## config.mk

```make
export PLATFORM = asap7
export DESIGN_NAME = anc_fir_sched
export DESIGN_NICKNAME = d
export VERILOG_FILES = /design/src/rtl/anc_fir_sched.sv
export SDC_FILE = /design/constraint.sdc
export NUM_CORES = 1
export LEC_CHECK = 0
export ABC_CLOCK_PERIOD_IN_PS = 200
export BUFFER_PORTS_ARGS = -buffer_cell BUFx2_ASAP7_75t_R
export CAP_MARGIN = 15
export CORE_ASPECT_RATIO = 1.75
export CORE_MARGIN = 1
export CORE_UTILIZATION = 56
export CORNER = BC
export CTS_BUF_LIST = BUFx8_ASAP7_75t_R
export DETAILED_ROUTE_END_ITERATION = 10
export PLACE_DENSITY = 0.93
export SETUP_SLACK_MARGIN = 15.0
export SLEW_MARGIN = 10
export SYNTH_ARGS = -nofsm -noshare
export SYNTH_HDL_FRONTEND = slang
export SYNTH_SLANG_ARGS = --single-unit
export TNS_END_PERCENT = 50
```

## constraint.sdc

```tcl
# times in ps, capacitances in fF
create_clock -name clk -period 200 [get_ports clk]
set_input_delay 40 -clock clk [delete_from_list [all_inputs] [get_ports clk]]
set_output_delay 40 -clock clk [all_outputs]
set_load 5 [all_outputs]
```

## src/rtl/anc_fir_sched.sv

```systemverilog
// -----------------------------------------------------------------------------
// anc_fir_sched
//
// Purpose:
//   Time-shares a single FIR/LMS engine between two ANC channels. Each
//   channel drops one sample set (x, a, weight_adjust) into a depth-1 slot.
//   The scheduler grants slots round-robin and issues them to the engine over
//   a go/done handshake. It then returns the engine result tagged with the
//   channel that produced it. A watchdog aborts an operation whose done
//   pulse never arrives.
//
// Ports:
//   clk, rst        clock, synchronous active-high reset
//   sched_en        1 = new grants allowed, 0 = hold (in-flight op completes)
//   ch_valid[1:0]   per-channel sample-set valid
//   ch_ready[1:0]   per-channel slot empty
//   chN_x/a/w       channel reference / desired / weight_adjust (signed, DW)
//   fir_go          one-cycle start pulse to the engine
//   fir_x/a/w       issued operands, stable from fir_go until the op ends
//   fir_done        engine completion pulse
//   fir_out         engine result, valid with fir_done
//   out_valid       one-cycle result strobe
//   out_sample      registered result
//   out_chan        channel that produced out_sample
//   busy            scheduler not idle
//   err_timeout     sticky watchdog flag
//   err_clr         clears err_timeout (a simultaneous set wins)
// -----------------------------------------------------------------------------
module anc_fir_sched #(
  parameter int DW          = 16,
  parameter int TIMEOUT_CYC = 1024,
  parameter int CW          = 10
) (
  input  logic          clk,
  input  logic          rst,
  input  logic          sched_en,
  input  logic [1:0]    ch_valid,
  output logic [1:0]    ch_ready,
  input  logic [DW-1:0] ch0_x,
  input  logic [DW-1:0] ch1_x,
  input  logic [DW-1:0] ch0_a,
  input  logic [DW-1:0] ch1_a,
  input  logic [DW-1:0] ch0_w,
  input  logic [DW-1:0] ch1_w,
  output logic          fir_go,
  output logic [DW-1:0] fir_x,
  output logic [DW-1:0] fir_a,
  output logic [DW-1:0] fir_w,
  input  logic          fir_done,
  input  logic [DW-1:0] fir_out,
  output logic          out_valid,
  output logic [DW-1:0] out_sample,
  output logic          out_chan,
  output logic          busy,
  output logic          err_timeout,
  input  logic          err_clr
);

  typedef enum logic [1:0] {
    ST_IDLE = 2'd0,
    ST_GO   = 2'd1,
    ST_WAIT = 2'd2
  } state_e;

  // ---------------------------------------------------------------------------
  // Registers
  // ---------------------------------------------------------------------------
  state_e        state_q;
  logic [1:0]    full_q;
  logic [1:0]    full_d;
  logic [DW-1:0] slot_x_q [2];
  logic [DW-1:0] slot_a_q [2];
  logic [DW-1:0] slot_w_q [2];
  logic          last_grant_q;
  logic [CW-1:0] wd_q;
  logic          fir_go_q;
  logic [DW-1:0] fir_x_q;
  logic [DW-1:0] fir_a_q;
  logic [DW-1:0] fir_w_q;
  logic          out_valid_q;
  logic [DW-1:0] out_sample_q;
  logic          out_chan_q;
  logic          busy_q;
  logic          err_q;

  // ---------------------------------------------------------------------------
  // Combinational decode
  // ---------------------------------------------------------------------------
  logic [1:0]    accept_s;
  logic          grant_valid_s;
  logic          grant_s;
  logic          wd_last_s;
  logic          err_set_s;

  // Slot accept qualifiers: a slot only takes a new set while it is empty.
  assign accept_s = ch_valid & ~full_q;

  // A grant happens only from IDLE, with scheduling enabled and work pending.
  assign grant_valid_s = sched_en && (state_q == ST_IDLE) && (full_q != 2'b00);

  // Watchdog terminal count: the last WAIT cycle before the op is abandoned.
  assign wd_last_s = (wd_q == CW'(TIMEOUT_CYC - 1));

  // Timeout fires only if done is absent on that terminal WAIT cycle.
  assign err_set_s = (state_q == ST_WAIT) && !fir_done && wd_last_s;

  // Round-robin pick: a lone pending slot wins; on a tie the slot not served
  // last wins. last_grant resets to 1 so ch0 takes the very first tie.
  always_comb begin
    grant_s = 1'b0;
    case (full_q)
      2'b01:   grant_s = 1'b0;
      2'b10:   grant_s = 1'b1;
      2'b11:   grant_s = ~last_grant_q;
      default: grant_s = 1'b0;
    endcase
  end

  // Slot occupancy next state: fill on accept, drain on grant. Both cannot
  // hit the same slot in one cycle since accept needs empty and grant needs full.
  always_comb begin
    full_d = full_q;
    for (int i = 0; i < 2; i++) begin
      if (accept_s[i]) begin
        full_d[i] = 1'b1;
      end else if (grant_valid_s && (grant_s == i[0])) begin
        full_d[i] = 1'b0;
      end else begin
        full_d[i] = full_q[i];
      end
    end
  end

  // ---------------------------------------------------------------------------
  // Sequential logic
  // ---------------------------------------------------------------------------

  // Holding slots: occupancy flags plus captured operands for each channel.
  always_ff @(posedge clk) begin
    if (rst) begin
      full_q      <= 2'b00;
      slot_x_q[0] <= '0;
      slot_a_q[0] <= '0;
      slot_w_q[0] <= '0;
      slot_x_q[1] <= '0;
      slot_a_q[1] <= '0;
      slot_w_q[1] <= '0;
    end else begin
      full_q <= full_d;
      if (accept_s[0]) begin
        slot_x_q[0] <= ch0_x;
        slot_a_q[0] <= ch0_a;
        slot_w_q[0] <= ch0_w;
      end
      if (accept_s[1]) begin
        slot_x_q[1] <= ch1_x;
        slot_a_q[1] <= ch1_a;
        slot_w_q[1] <= ch1_w;
      end
    end
  end

  // Scheduler FSM with all engine-side and result outputs registered.
  always_ff @(posedge clk) begin
    if (rst) begin
      state_q      <= ST_IDLE;
      last_grant_q <= 1'b1;
      wd_q         <= '0;
      fir_go_q     <= 1'b0;
      fir_x_q      <= '0;
      fir_a_q      <= '0;
      fir_w_q      <= '0;
      out_valid_q  <= 1'b0;
      out_sample_q <= '0;
      out_chan_q   <= 1'b0;
      busy_q       <= 1'b0;
    end else begin
      // Strobes are single-cycle unless re-asserted below.
      fir_go_q    <= 1'b0;
      out_valid_q <= 1'b0;
      case (state_q)
        ST_IDLE: begin
          if (grant_valid_s) begin
            // fir_go is raised here so it is high exactly during GO.
            fir_x_q      <= slot_x_q[grant_s];
            fir_a_q      <= slot_a_q[grant_s];
            fir_w_q      <= slot_w_q[grant_s];
            last_grant_q <= grant_s;
            fir_go_q     <= 1'b1;
            busy_q       <= 1'b1;
            state_q      <= ST_GO;
          end else begin
            busy_q  <= 1'b0;
            state_q <= ST_IDLE;
          end
        end
        ST_GO: begin
          // fir_done here is a stray pulse from a previous op; ignore it.
          wd_q    <= '0;
          busy_q  <= 1'b1;
          state_q <= ST_WAIT;
        end
        ST_WAIT: begin
          if (fir_done) begin
            out_sample_q <= fir_out;
            out_chan_q   <= last_grant_q;
            out_valid_q  <= 1'b1;
            busy_q       <= 1'b0;
            state_q      <= ST_IDLE;
          end else if (wd_last_s) begin
            // Abandon the op; the result is dropped and no strobe is given.
            busy_q  <= 1'b0;
            state_q <= ST_IDLE;
          end else begin
            wd_q    <= wd_q + CW'(1);
            busy_q  <= 1'b1;
            state_q <= ST_WAIT;
          end
        end
        default: begin
          busy_q  <= 1'b0;
          state_q <= ST_IDLE;
        end
      endcase
    end
  end

  // Sticky timeout flag; a set in the same cycle as a clear takes priority.
  always_ff @(posedge clk) begin
    if (rst) begin
      err_q <= 1'b0;
    end else if (err_set_s) begin
      err_q <= 1'b1;
    end else if (err_clr) begin
      err_q <= 1'b0;
    end else begin
      err_q <= err_q;
    end
  end

  // ---------------------------------------------------------------------------
  // Outputs
  // ---------------------------------------------------------------------------
  assign ch_ready    = ~full_q;
  assign fir_go      = fir_go_q;
  assign fir_x       = fir_x_q;
  assign fir_a       = fir_a_q;
  assign fir_w       = fir_w_q;
  assign out_valid   = out_valid_q;
  assign out_sample  = out_sample_q;
  assign out_chan    = out_chan_q;
  assign busy        = busy_q;
  assign err_timeout = err_q;

endmodule

```

**Yosys cells after proc, flatten, opt, wreduce, memory -nomap -nowiden**

Memories as Yosys holds them, arrays and structs flattened. A register that Yosys moved wholly into a read port is not among the register bits.
Cells that the tools add are included.

- Add/subtract/negate cells: 1
- Equality and inequality tests: 7
- Multiplexer cells: 33
- Bitwise operators: 12
- Reduce and logical (&&, ||, !) cells: 18

Operators with widths:

| cell | count |
|---|---|
| 16-bit 2-to-1 mux | 6 |
| 10-bit 2-to-1 mux | 2 |
| 10-bit one-hot mux with 2 select lines | 1 |
| 1-bit 2-to-1 mux | 19 |
| 10-bit by 1-bit adder with 10-bit output (second input constant) | 1 |
| 10-bit == test (second input constant) | 1 |
| 2-bit nonzero test | 5 |
| 2-bit == test (second input constant) | 3 |
| 1-bit logical AND | 6 |
| 1-bit OR | 6 |
| 2-bit one-hot mux with 3 select lines | 1 |
| 2-bit 2-to-1 mux | 2 |
| 2-bit inequality test (second input constant) | 2 |
| 1-bit inverter | 4 |
| 2-bit AND reduction | 2 |
| 2-bit OR reduction | 2 |
| 1-bit one-hot mux with 3 select lines | 1 |
| 3-bit AND reduction | 1 |
| 2-bit bitwise AND | 1 |
| 2-bit by 1-bit == test with 1-bit output (second input constant) | 1 |
| 2-bit logical NOT | 1 |
| 2-bit inverter | 1 |
| 1-bit one-hot mux with 2 select lines | 1 |
| 1-bit logical NOT | 1 |

- Register bits: 36
- RAM bits: 96
- Output and inout bits: 71
- Word-level logic and storage cells: 85
- Memories kept: 3

Memories:

| name | words | width | rd ports | clocked after Yosys merged registers in | wr ports | line | RTL |
|---|---|---|---|---|---|---|---|
| slot_a_q | 2 | 16 | 1 | 1 | 2 | 72 | `logic [DW-1:0] slot_a_q [2];` |
| slot_w_q | 2 | 16 | 1 | 1 | 2 | 73 | `logic [DW-1:0] slot_w_q [2];` |
| slot_x_q | 2 | 16 | 1 | 1 | 2 | 71 | `logic [DW-1:0] slot_x_q [2];` |

**Logic depth before layout (Yosys ltp)**

Gate-level depths: netlist of run 1.

- Depth in word-level cells: 6
- Mapped depth: 7
- Mapped depth without buffers: 4

**Least setup slack after synthesis of run 1**

No wires, ideal clock.

- Kind: reg2reg
- From: register full_q[0]
- To: register last_grant_q
- Arrival: 173.3 ps
- Slack: 11.6 ps
- Stages on the path, launching flop included: 7
- Period minus slack after synthesis: 188.4 ps
- Cell sequence: DFFHQNx1 -> BUFx2 -> NOR2x1 -> OR3x1 -> BUFx2 -> OA211x2 -> INVx1

- Word-level cells in the longest chain between the ends: 3

Ends and longest elaborated chain:

| item | line | RTL |
|---|---|---|
| start: declaration | 69 | `logic [1:0] full_q;` |
| start signal: assignment | 149 | `full_q <= full_d;` |
| branches (longest 3 deep; another with 2-bit == test) | n/a |  |
| end signal: assignment | 188 | `last_grant_q <= grant_s;` |
| end: declaration | 74 | `logic last_grant_q;` |

Several ways; the timed one is not identified.
A chain may end at the register's enable or synchronous reset.

**Worst setup path in the final report of run 1**

- From: register full_q[0]
- To: register fir_a_q[8] (netlist: fir_a[8]) (read register of slot_a_q)

- Word-level cells in the longest chain between the ends: 3

Ends and longest elaborated chain:

| item | line | RTL |
|---|---|---|
| branches (longest 3 deep; another with 2-bit == test) | n/a |  |
| end: declaration | 78 | `logic [DW-1:0] fir_a_q;` |

Several ways; the timed one is not identified.

==> flow_metrics.env, run 1 <==
export IMPL_firstDrtPassIters=4
export IMPL_status="finished clean"
export IMPL_yosysTopAreaCell="DFFHQNx1"
export IMPL_drt_wl_total_um=2330
export IMPL_finalHoldViolCount=0
export IMPL_fillers=767
export IMPL_yosys_top_cells_area="DFFHQNx1, AO22x1, OA222x2, INVx1, NOR2x1"
export IMPL_track_usage_pct=11.1
export IMPL_multiInputGateArea_um2=38.0
export IMPL_fp_row_count=65
export IMPL_path_class="flip-flop to flip-flop"
export IMPL_n_antenna_cell=0
export IMPL_critPathRequiredTime_ps=237
export IMPL_register_area_um2=52.5
export IMPL_max_cap_violations=0
export IMPL_drt_iter0_drc=162
export IMPL_async_reset_ff_share_pct=0
export IMPL_grt_pass1_vias=7129
export IMPL_rsz0062_at_grt="false"
export IMPL_die_w_um=12.2
export IMPL_setup_viol=0
export IMPL_start_util_pct=57.5
export IMPL_die_h_um=19.9
export IMPL_yosysTopAreaCellShare_pct=51.2
export IMPL_grt_max_degree=51
export IMPL_synth_net_count=835
export IMPL_die_area_um2=243
export IMPL_ys_ff_latch=180
export IMPL_power_density_nw_per_um2=22800
export IMPL_clockRootBuffer="BUFx8"
export IMPL_tightest_slew_ps=79.7
export IMPL_fin_cells=1089
export IMPL_maxSlewViolCount=0
export IMPL_pre_cts_ws_ps=19.6
export IMPL_syn2layout_area_growth_pct=24.3
export IMPL_ioPinCount=190
export IMPL_dp_hpwl_um=1590
export IMPL_detail_route_antenna_nets=0
export IMPL_min_period_over_period_pct=94.9
export IMPL_synth_avg_cell_area_um2=0.143
export IMPL_hold_path_class="input port to flip-flop"
export IMPL_num_vias=7454
export IMPL_final_layout_size_suffix_gt1_share_pct=41.1
export IMPL_cts_tree="done"
export IMPL_via_per_inst=6.84
export IMPL_relSlewSlack_pct=75.1
export IMPL_overflow=0
export IMPL_netlist_area_um2=102
export IMPL_worstSkewPairLatency_ps=49
export IMPL_cts_num_sinks=180
export IMPL_fin_crit_ps=190
export IMPL_ir_worst_vdd_mv=10.8
export IMPL_final_setup_worst_slack_ps=10.1
export IMPL_gp_congestion=0.571
export IMPL_fin_skew_ps=4.02
export IMPL_syn_inst=716
export IMPL_synth_main_ff_cell="DFFHQNx1"
export IMPL_cp_start_kind="flip-flop"
export IMPL_cp_end_kind="flip-flop"
export IMPL_cp_max_fo=50
export IMPL_clkTransAtPathRegs_ps=17
export IMPL_numCtsBuffers=17
export IMPL_post_drt_wl_per_cell_um=2.14
export IMPL_fmax_mhz=5270
export IMPL_grt_pass1_wl_um=3450
export IMPL_synth_warnings=1
export IMPL_power_leakage_nw=72.1
export IMPL_yosysUniqueCellTypes=34
export IMPL_yosysSeqAreaShare_pct=51.2
export IMPL_fin_nets=1065
export IMPL_cp_arrival_ps=227
export IMPL_drc=0
export IMPL_fin_tns_setup_ps=0
export IMPL_power_mw=2.90
export IMPL_dpl_cell_count=1007
export IMPL_clk_path_buf_depth=2
export IMPL_core_um2=178
export IMPL_h_tree_depth=4
export IMPL_portBuffers=189
-- final cells by class --
type                       count  share of cell area (%)
sequential                   180                    41.3
multi-input combinational    307                    29.8
timing repair buffer         265                    15.8
inverter                     175                    6.04
tap                          130                    2.98
clock buffer                  18                    2.47
clock inverter                14                    1.64
-- cell families after synthesis --
kind of cell    after synthesis  synth area share [%]
compound gates              190                  26.2
simple gates                117                  10.8
buf+inv                     229                  11.7
flops                       180                  51.2
-- metrics by stage --
stage               cell area, um^2  util [%]  hold slack (ps)
floorplan                       102         -             40.2
global placement                118      66.4             41.6
detailed placement              118      66.4             42.2
CTS                             124      69.9           0.0313
global route                    127      71.4           -0.304
finish                          127      71.4             1.42
-- report_power, final --
group	total (mW)	internal [mW]	switching, mW
clock	1.02	0.462	0.559
combinational	0.373	0.176	0.196
sequential	1.51	1.46	0.0467
-- sequential cells by signal, summed over array words and instances, names as in the netlist, 2 cells and up --
register,count
slot_a_q,32
full_q,2
slot_x_q,32
wd_q,10
out_sample,16
slot_w_q,32
state_q,2
fir_a,16
fir_x,16
fir_w,16
-- worst max-delay path, cell delays in order (launching register included) --
cell      delay (ps)
DFFHQNx2          53
NOR2x1            13
OR3x1             24
BUFx6f            25
OA222x2           39
NOR2x1             8
-- path summary, 6_finish.rpt --
path | startpoint | endpoint | slack, ps | cells after the start
min | ch1_x[9] | slot_x_q[1][9] | 1 | 2
max reg2reg | full_q[0] | fir_a[8] | 10 | 5
min reg2reg | wd_q[7] | wd_q[7] | 43 | 1
max | full_q[0] | fir_a[8] | 10 | 5
-- repair_timing --
item	in CTS	in global routing
setup endpoints to repair	0	2
endpoints found under the hold margin	12	35
hold buffers	12	35
resized for setup	0	1
setup buffers	0	3
-- placed cells by master (no fill, tap or decap), drive strengths merged --
master   netlist  routed
DFFHQN       180     180
OA21           5       5
NOR3           3       3
AND5           3       3
BUF           54     283
AOI221         2       2
AOI211         4       4
NAND2         21      21
OR2            4       4
AND2           9       9
NOR2          52      52
AND4           1       1
AOI21          5       5
AO21           3       3
NAND3          1       1
OR4            7       7
OR5            2       2
CKINVDC        0       3
OAI21          2       2
OR3           10      10
AND3           4       4
OA31           1       1
AO22          96      96
INV          175     186
AO211          1       1
OA211         21      21
OA222         48      48
AO221          2       2
-- Yosys cell counts (3+ instances only) --
cell type and instances:
AND2x2 9, AND3x1 4, AND5x1 3, AO21x1 3, AO22x1 96, AOI211x1 4, AOI21x1 5, BUFx2 46
BUFx3 3, BUFx6f 3, DFFHQNx1 180, INVx1 174, NAND2x1 21, NOR2x1 52, OA211x2 21, OA21x2 5
OA222x2 48, OR2x2 4, OR3x1 8, OR4x1 7
-- layer usage --
metal	up-vias	part of all wire, %	routed length (um)	global-route usage [%]
M5	0	6.4	149	5.11
M6	0	0	0	0
M7	-	0	0	0
M3	566	52	1210	24.3
M2	3859	31	714	21.0
M1	2902	-	-	-
M4	127	11	251	3.60
Power figures use the tool's default switching activity.
==> run 2, diff against run 1 <==
--- a/config.mk
+++ b/config.mk
@@ -10,11 +10,11 @@
 export CAP_MARGIN = 15
 export CORE_ASPECT_RATIO = 1.75
 export CORE_MARGIN = 1
-export CORE_UTILIZATION = 56
+export CORE_UTILIZATION = 30
 export CORNER = BC
 export CTS_BUF_LIST = BUFx8_ASAP7_75t_R
 export DETAILED_ROUTE_END_ITERATION = 10
-export PLACE_DENSITY = 0.93
+export PLACE_DENSITY = 0.61
 export SETUP_SLACK_MARGIN = 15.0
 export SLEW_MARGIN = 10
 export SYNTH_ARGS = -nofsm -noshare
==> flow_metrics.env, run 2 (same netlist as run 1, synthesis figures left out) <==
export IMPL_switching_share_pct=26.8
export IMPL_hold_path_class="input port to flip-flop"
export IMPL_start_util_pct=30.3
export IMPL_cts_num_sinks=180
export IMPL_tightest_slew_ps=86.9
export IMPL_fin_util_pct=38.6
export IMPL_regToRegStartpoint="wd_q[6]"
export IMPL_fp_row_count=90
export IMPL_p_comb_share_pct=13.6
export IMPL_cts_resized=0
export IMPL_gp_congestion=0.533
export IMPL_drt_wl_total_um=2470
export IMPL_die_area_um2=422
export IMPL_drc=0
export IMPL_relSlewSlack_pct=72.8
export IMPL_clk_path_buf_depth=2
export IMPL_detail_route_antenna_nets=0
export IMPL_grt_pass1_wl_um=3780
export IMPL_portBuffers=189
export IMPL_ioPinCount=190
export IMPL_core_um2=339
export IMPL_fin_tns_setup_ps=0
export IMPL_critical_path_top_delay_family="simple AND/OR/NAND/NOR gates"
export IMPL_cts_tree="done"
export IMPL_die_h_um=26.4
export IMPL_min_from="ch0_x[0]"
export IMPL_final_cell_mix="BUFx2, DFFHQNx1, INVx1, AO22x1, NOR2x1"
export IMPL_clockRootBuffer="BUFx8"
export IMPL_die_w_um=16.0
export IMPL_ir_worst_vdd_mv=7.61
export IMPL_largestRegisters="slot_a_q (32), slot_w_q (32), slot_x_q (32)"
export IMPL_p_int_mw=2.09
export IMPL_track_usage_pct=7.09
export IMPL_critPathBufInv=0
export IMPL_maxSlewViolCount=0
export IMPL_fin_skew_ps=3.82
export IMPL_p_sw_uw=766
export IMPL_worstSkewPairLatency_ps=51
export IMPL_power_leakage_nw=72.9
export IMPL_fin_nets=1104
export IMPL_setup_viol=0
export IMPL_n_antenna_cell=0
export IMPL_via_per_inst=6.32
export IMPL_crit_top_cell="OR3x1"
export IMPL_post_drt_wl_per_cell_um=2.10
export IMPL_h_tree_depth=4
export IMPL_p_seq_share_pct=52.6
export IMPL_finalHoldViolCount=0
export IMPL_drt_iter0_drc=105
export IMPL_numCtsBuffers=17
export IMPL_critPathRequiredTime_ps=236
export IMPL_syn2layout_area_growth_pct=27.5
export IMPL_cp_start_kind="flip-flop"
export IMPL_path_class="flip-flop to flip-flop"
export IMPL_fin_crit_ps=180
export IMPL_grt_max_degree=33
export IMPL_critical_path_cell_chain="OR5x2, OR3x1, OR3x1, AOI211x1"
export IMPL_clock_power_share_pct=33.8
export IMPL_final_common_cell="BUFx2"
export IMPL_cp_max_fo=5
export IMPL_status="finished clean"
export IMPL_fmax_mhz=5540
export IMPL_min_period_over_period_pct=90.2
export IMPL_slowest_stage="OR5x2"
export IMPL_overflow=0
export IMPL_power_density_nw_per_um2=21900
export IMPL_cp_arrival_ps=216
export IMPL_firstDrtPassIters=4
export IMPL_cp_end_kind="flip-flop"
export IMPL_final_layout_size_suffix_gt1_share_pct=42.9
export IMPL_max_cap_violations=0
export IMPL_cp_slowest_stage_delay_ps=51
export IMPL_crit_start="wd_q[6]"
export IMPL_clkTransAtPathRegs_ps=14
export IMPL_grt_pass1_vias=7347
export IMPL_dp_hpwl_um=1700
export IMPL_rsz0062_at_grt="false"
export IMPL_num_vias=7444
==> run 2: cell types whose count changed in the layout (fill, tap and decap cells not counted) <==
cell,delta
INVx3,+1
INVx8,-1
CKINVDCx5p33,-2
DFFHQNx2,-1
BUFx6f,-3
INVx6,-2
DFFHQNx1,+1
BUFx2,+41
BUFx3,+1
INVx1,+4
==> run 2: cell type report <==
class / count / area (um^2)
clock buffers: 18 / 3.15
clock inverters: 14 / 1.31
fillers: 1561 / 208
inverters: 175 / 7.68
multi-input cells: 307 / 38.0
flip-flops and latches: 180 / 52.5
well taps: 180 / 5.25
repair buffers: 304 / 22.7
==> run 2: path summary, 6_finish.rpt <==
kind                            depth (start not counted)  slack, ps              to
worst max-delay path                                    4         20         wd_q[9]
worst min-delay path                                    2          3  slot_x_q[0][0]
worst max register to register                          4         20         wd_q[9]
worst min register to register                          1         44         wd_q[7]
==> run 2: metal layers <==
layer  routed length [um]  part of all wire (%)  global-route usage (%)  vias to the layer above
M7                      0                     0                       0                        -
M6                      0                     0                       0                        0
M5                     95                   3.8                    2.91                        0
M4                    171                   6.9                    1.92                       87
M3                   1220                    49                    14.6                      379
M2                    985                    40                    15.1                     3998
M1                      -                     -                       -                     2980
==> run 2: power by group through the flow <==
| stage | registers [mW] | logic [mW] | clock network, mW |
|---|---|---|---|
| after floorplan | 1.54 | 0.250 | 0 |
| after global placement | 1.55 | 0.351 | 0 |
| after detailed placement | 1.55 | 0.352 | 0 |
| after CTS | 1.50 | 0.391 | 0.985 |
| after global routing | 1.51 | 0.409 | 1.02 |
| final | 1.50 | 0.389 | 0.965 |
==> run 2: worst reg2reg max path: cells and delay by family, from the launching register on <==
kind,cells,stage delay [ps]
and+or+nand+nor,3,108
DFF,1,49
AOI/OAI and AO/OA,1,11
==> run 2: what timing repair did <==
action | in CTS | in global routing
hold buffers | 88 | 0
endpoints found under the hold margin | 88 | 0
endpoints found under the setup margin | 0 | 10
setup buffers | 0 | 1
==> run 2: per-stage QoR <==
stage / setup WS, ps / std cells / hold slack (ps) / total power, mW / instance area, um^2
3_5_place_dp: 15.2 / 1057 / 43.1 / 1.90 / 120
5_1_grt: 16.7 / 1178 / 0.00333 / 2.94 / 131
3_3_place_gp: 17.0 / 1057 / 43.4 / 1.90 / 120
4_1_cts: 19.9 / 1177 / 0.208 / 2.88 / 131
6_report: 19.6 / 1178 / 2.81 / 2.86 / 131
2_1_floorplan: 16.1 / 716 / 40.2 / 1.79 / 102
==> run 3, diff against run 2 <==
--- a/config.mk
+++ b/config.mk
@@ -15,6 +15,7 @@
 export CTS_BUF_LIST = BUFx8_ASAP7_75t_R
 export DETAILED_ROUTE_END_ITERATION = 10
 export PLACE_DENSITY = 0.61
+export REMOVE_ABC_BUFFERS = 1
 export SETUP_SLACK_MARGIN = 15.0
 export SLEW_MARGIN = 10
 export SYNTH_ARGS = -nofsm -noshare
==> flow_metrics.env, run 3 (same netlist as run 1, synthesis figures left out) <==
export IMPL_max_cap_violations=0
export IMPL_cp_arrival_ps=215
export IMPL_wl_m3_um=1230
export IMPL_portBuffers=189
export IMPL_dp_hpwl_um=1760
export IMPL_drt_iter0_drc=138
export IMPL_wl_m4_um=201
export IMPL_fp_row_count=90
export IMPL_fin_cells=1185
export IMPL_largestRegisters="slot_a_q (32), slot_w_q (32), slot_x_q (32)"
export IMPL_fin_crit_ps=178
export IMPL_clock_power_share_pct=35.9
export IMPL_grt_pass1_wl_um=3830
export IMPL_power_density_nw_per_um2=22300
export IMPL_track_usage_pct=7.21
export IMPL_cp_slowest_stage_delay_ps=52
export IMPL_min_period_over_period_pct=89.0
export IMPL_clk_path_buf_depth=2
export IMPL_finalHoldViolCount=0
export IMPL_p_int_mw=2.12
export IMPL_p_seq_share_pct=50.7
export IMPL_numCtsBuffers=17
export IMPL_worstSkewPairLatency_ps=51
export IMPL_grt_max_degree=39
export IMPL_critPathRequiredTime_ps=237
export IMPL_die_h_um=26.4
export IMPL_final_setup_worst_slack_ps=22.0
export IMPL_ir_worst_vdd_mv=6.13
export IMPL_post_cts_setup_buffer_count=0
export IMPL_critical_path_cell_chain="NAND3x2, OR3x1, BUFx3, OA222x2, NOR2x1"
export IMPL_detail_route_antenna_nets=0
export IMPL_n_antenna_cell=0
export IMPL_path_class="flip-flop to flip-flop"
export IMPL_status="finished clean"
export IMPL_dpl_instance_area_um2=120
export IMPL_switching_share_pct=28.3
export IMPL_relSlewSlack_pct=47.9
export IMPL_syn2layout_area_growth_pct=30.0
export IMPL_cp_end_kind="flip-flop"
export IMPL_p_comb_share_pct=13.4
export IMPL_clockRootBuffer="BUFx8"
export IMPL_fillers=1570
export IMPL_overflow=0
export IMPL_cts_tree="done"
export IMPL_num_vias=7474
export IMPL_p_sw_uw=840
export IMPL_final_layout_size_suffix_gt1_share_pct=43.7
export IMPL_grt_pass1_vias=7340
export IMPL_drc=0
export IMPL_gp_congestion=0.554
export IMPL_clkTransAtPathRegs_ps=15
export IMPL_start_util_pct=30.3
export IMPL_firstDrtPassIters=4
export IMPL_post_drt_wl_per_cell_um=2.12
export IMPL_dpl_cell_count=1060
export IMPL_drt_m2_wl_um=959
export IMPL_fin_util_pct=39.3
export IMPL_fmax_mhz=5620
export IMPL_cp_start_kind="flip-flop"
export IMPL_die_area_um2=422
export IMPL_pre_cts_ws_ps=5.89
export IMPL_fin_nets=1111
export IMPL_fin_skew_ps=4.10
export IMPL_h_tree_depth=4
export IMPL_core_um2=339
export IMPL_drt_wl_total_um=2510
export IMPL_power_mw=2.96
export IMPL_slowest_stage="DFFHQNx2"
export IMPL_cts_num_sinks=180
export IMPL_power_leakage_nw=74.6
export IMPL_via_per_inst=6.31
export IMPL_hold_path_class="input port to flip-flop"
export IMPL_final_common_cell="BUFx2"
export IMPL_maxSlewViolCount=0
export IMPL_cp_max_fo=23
export IMPL_final_cell_area_um2=133
export IMPL_rsz0062_at_grt="false"
export IMPL_tightest_slew_ps=167
export IMPL_setup_viol=0
export IMPL_ioPinCount=190
export IMPL_die_w_um=16.0
export IMPL_final_cell_mix="BUFx2, DFFHQNx1, INVx1, AO22x1, NOR2x1"
==> run 3: changes by cell type in the layout (fill, tap and decap cells not counted), sizes merged <==
cell and delta:
INV -6, CKINVDC +6, BUF +7
==> run 3: metal layers <==
metal | track usage [%] | up-vias | part of all wire (%)
M2 | 15.1 | 3962 | 38
M1 | - | 2994 | -
M5 | 2.96 | 0 | 4.7
M4 | 2.50 | 101 | 8.0
M7 | 0 | - | 0
M6 | 0 | 0 | 0
M3 | 14.6 | 417 | 49
==> run 3: power groups by stage <==
stage,logic [mW],registers (mW),clock network [mW]
CTS,0.397,1.50,1.08
global placement,0.356,1.55,0
detailed placement,0.358,1.55,0
floorplan,0.209,1.55,0
global route,0.416,1.51,1.12
finish,0.396,1.50,1.06
==> run 3: critical path: cells and delay by family (launching register included) <==
kind	cells	cell delay [ps]
flops	1	52
simple gates	3	45
compound gates	1	34
buf+inv	1	28
==> run 3: what timing repair did <==
item	CTS	global route
hold buffers	88	5
endpoints found under the setup margin	0	4
hold endpoints to repair	88	5
gates resized for setup	0	1
==> run 3: cell type report <==
type                    count  area (um^2)  area share, %
flip-flops and latches    180         52.5           39.4
multi-input cells         307         38.0           28.5
repair buffers            311         23.6           17.7
inverters                 175         7.68           5.77
well taps                 180         5.25           3.94
clock buffers              18         3.15           2.36
clock inverters            14         3.02           2.27
==> run 3: through the flow <==
stage,hold WS (ps),setup TNS (ps)
after floorplan,34.7,-3511
after global placement,42.2,0
after detailed placement,42.3,0
after CTS,0.0379,0
after global routing,0.0872,0
final,2.36,0
==> run 3: path summary, 6_finish.rpt <==
kind,startpoint,to,slack (ps),cells past startpoint
max,state_q[0],fir_a[6],22,5
min reg2reg,wd_q[9],wd_q[9],43,1
min,ch1_a[15],slot_a_q[1][15],2,2
max reg2reg,state_q[0],fir_a[6],22,5
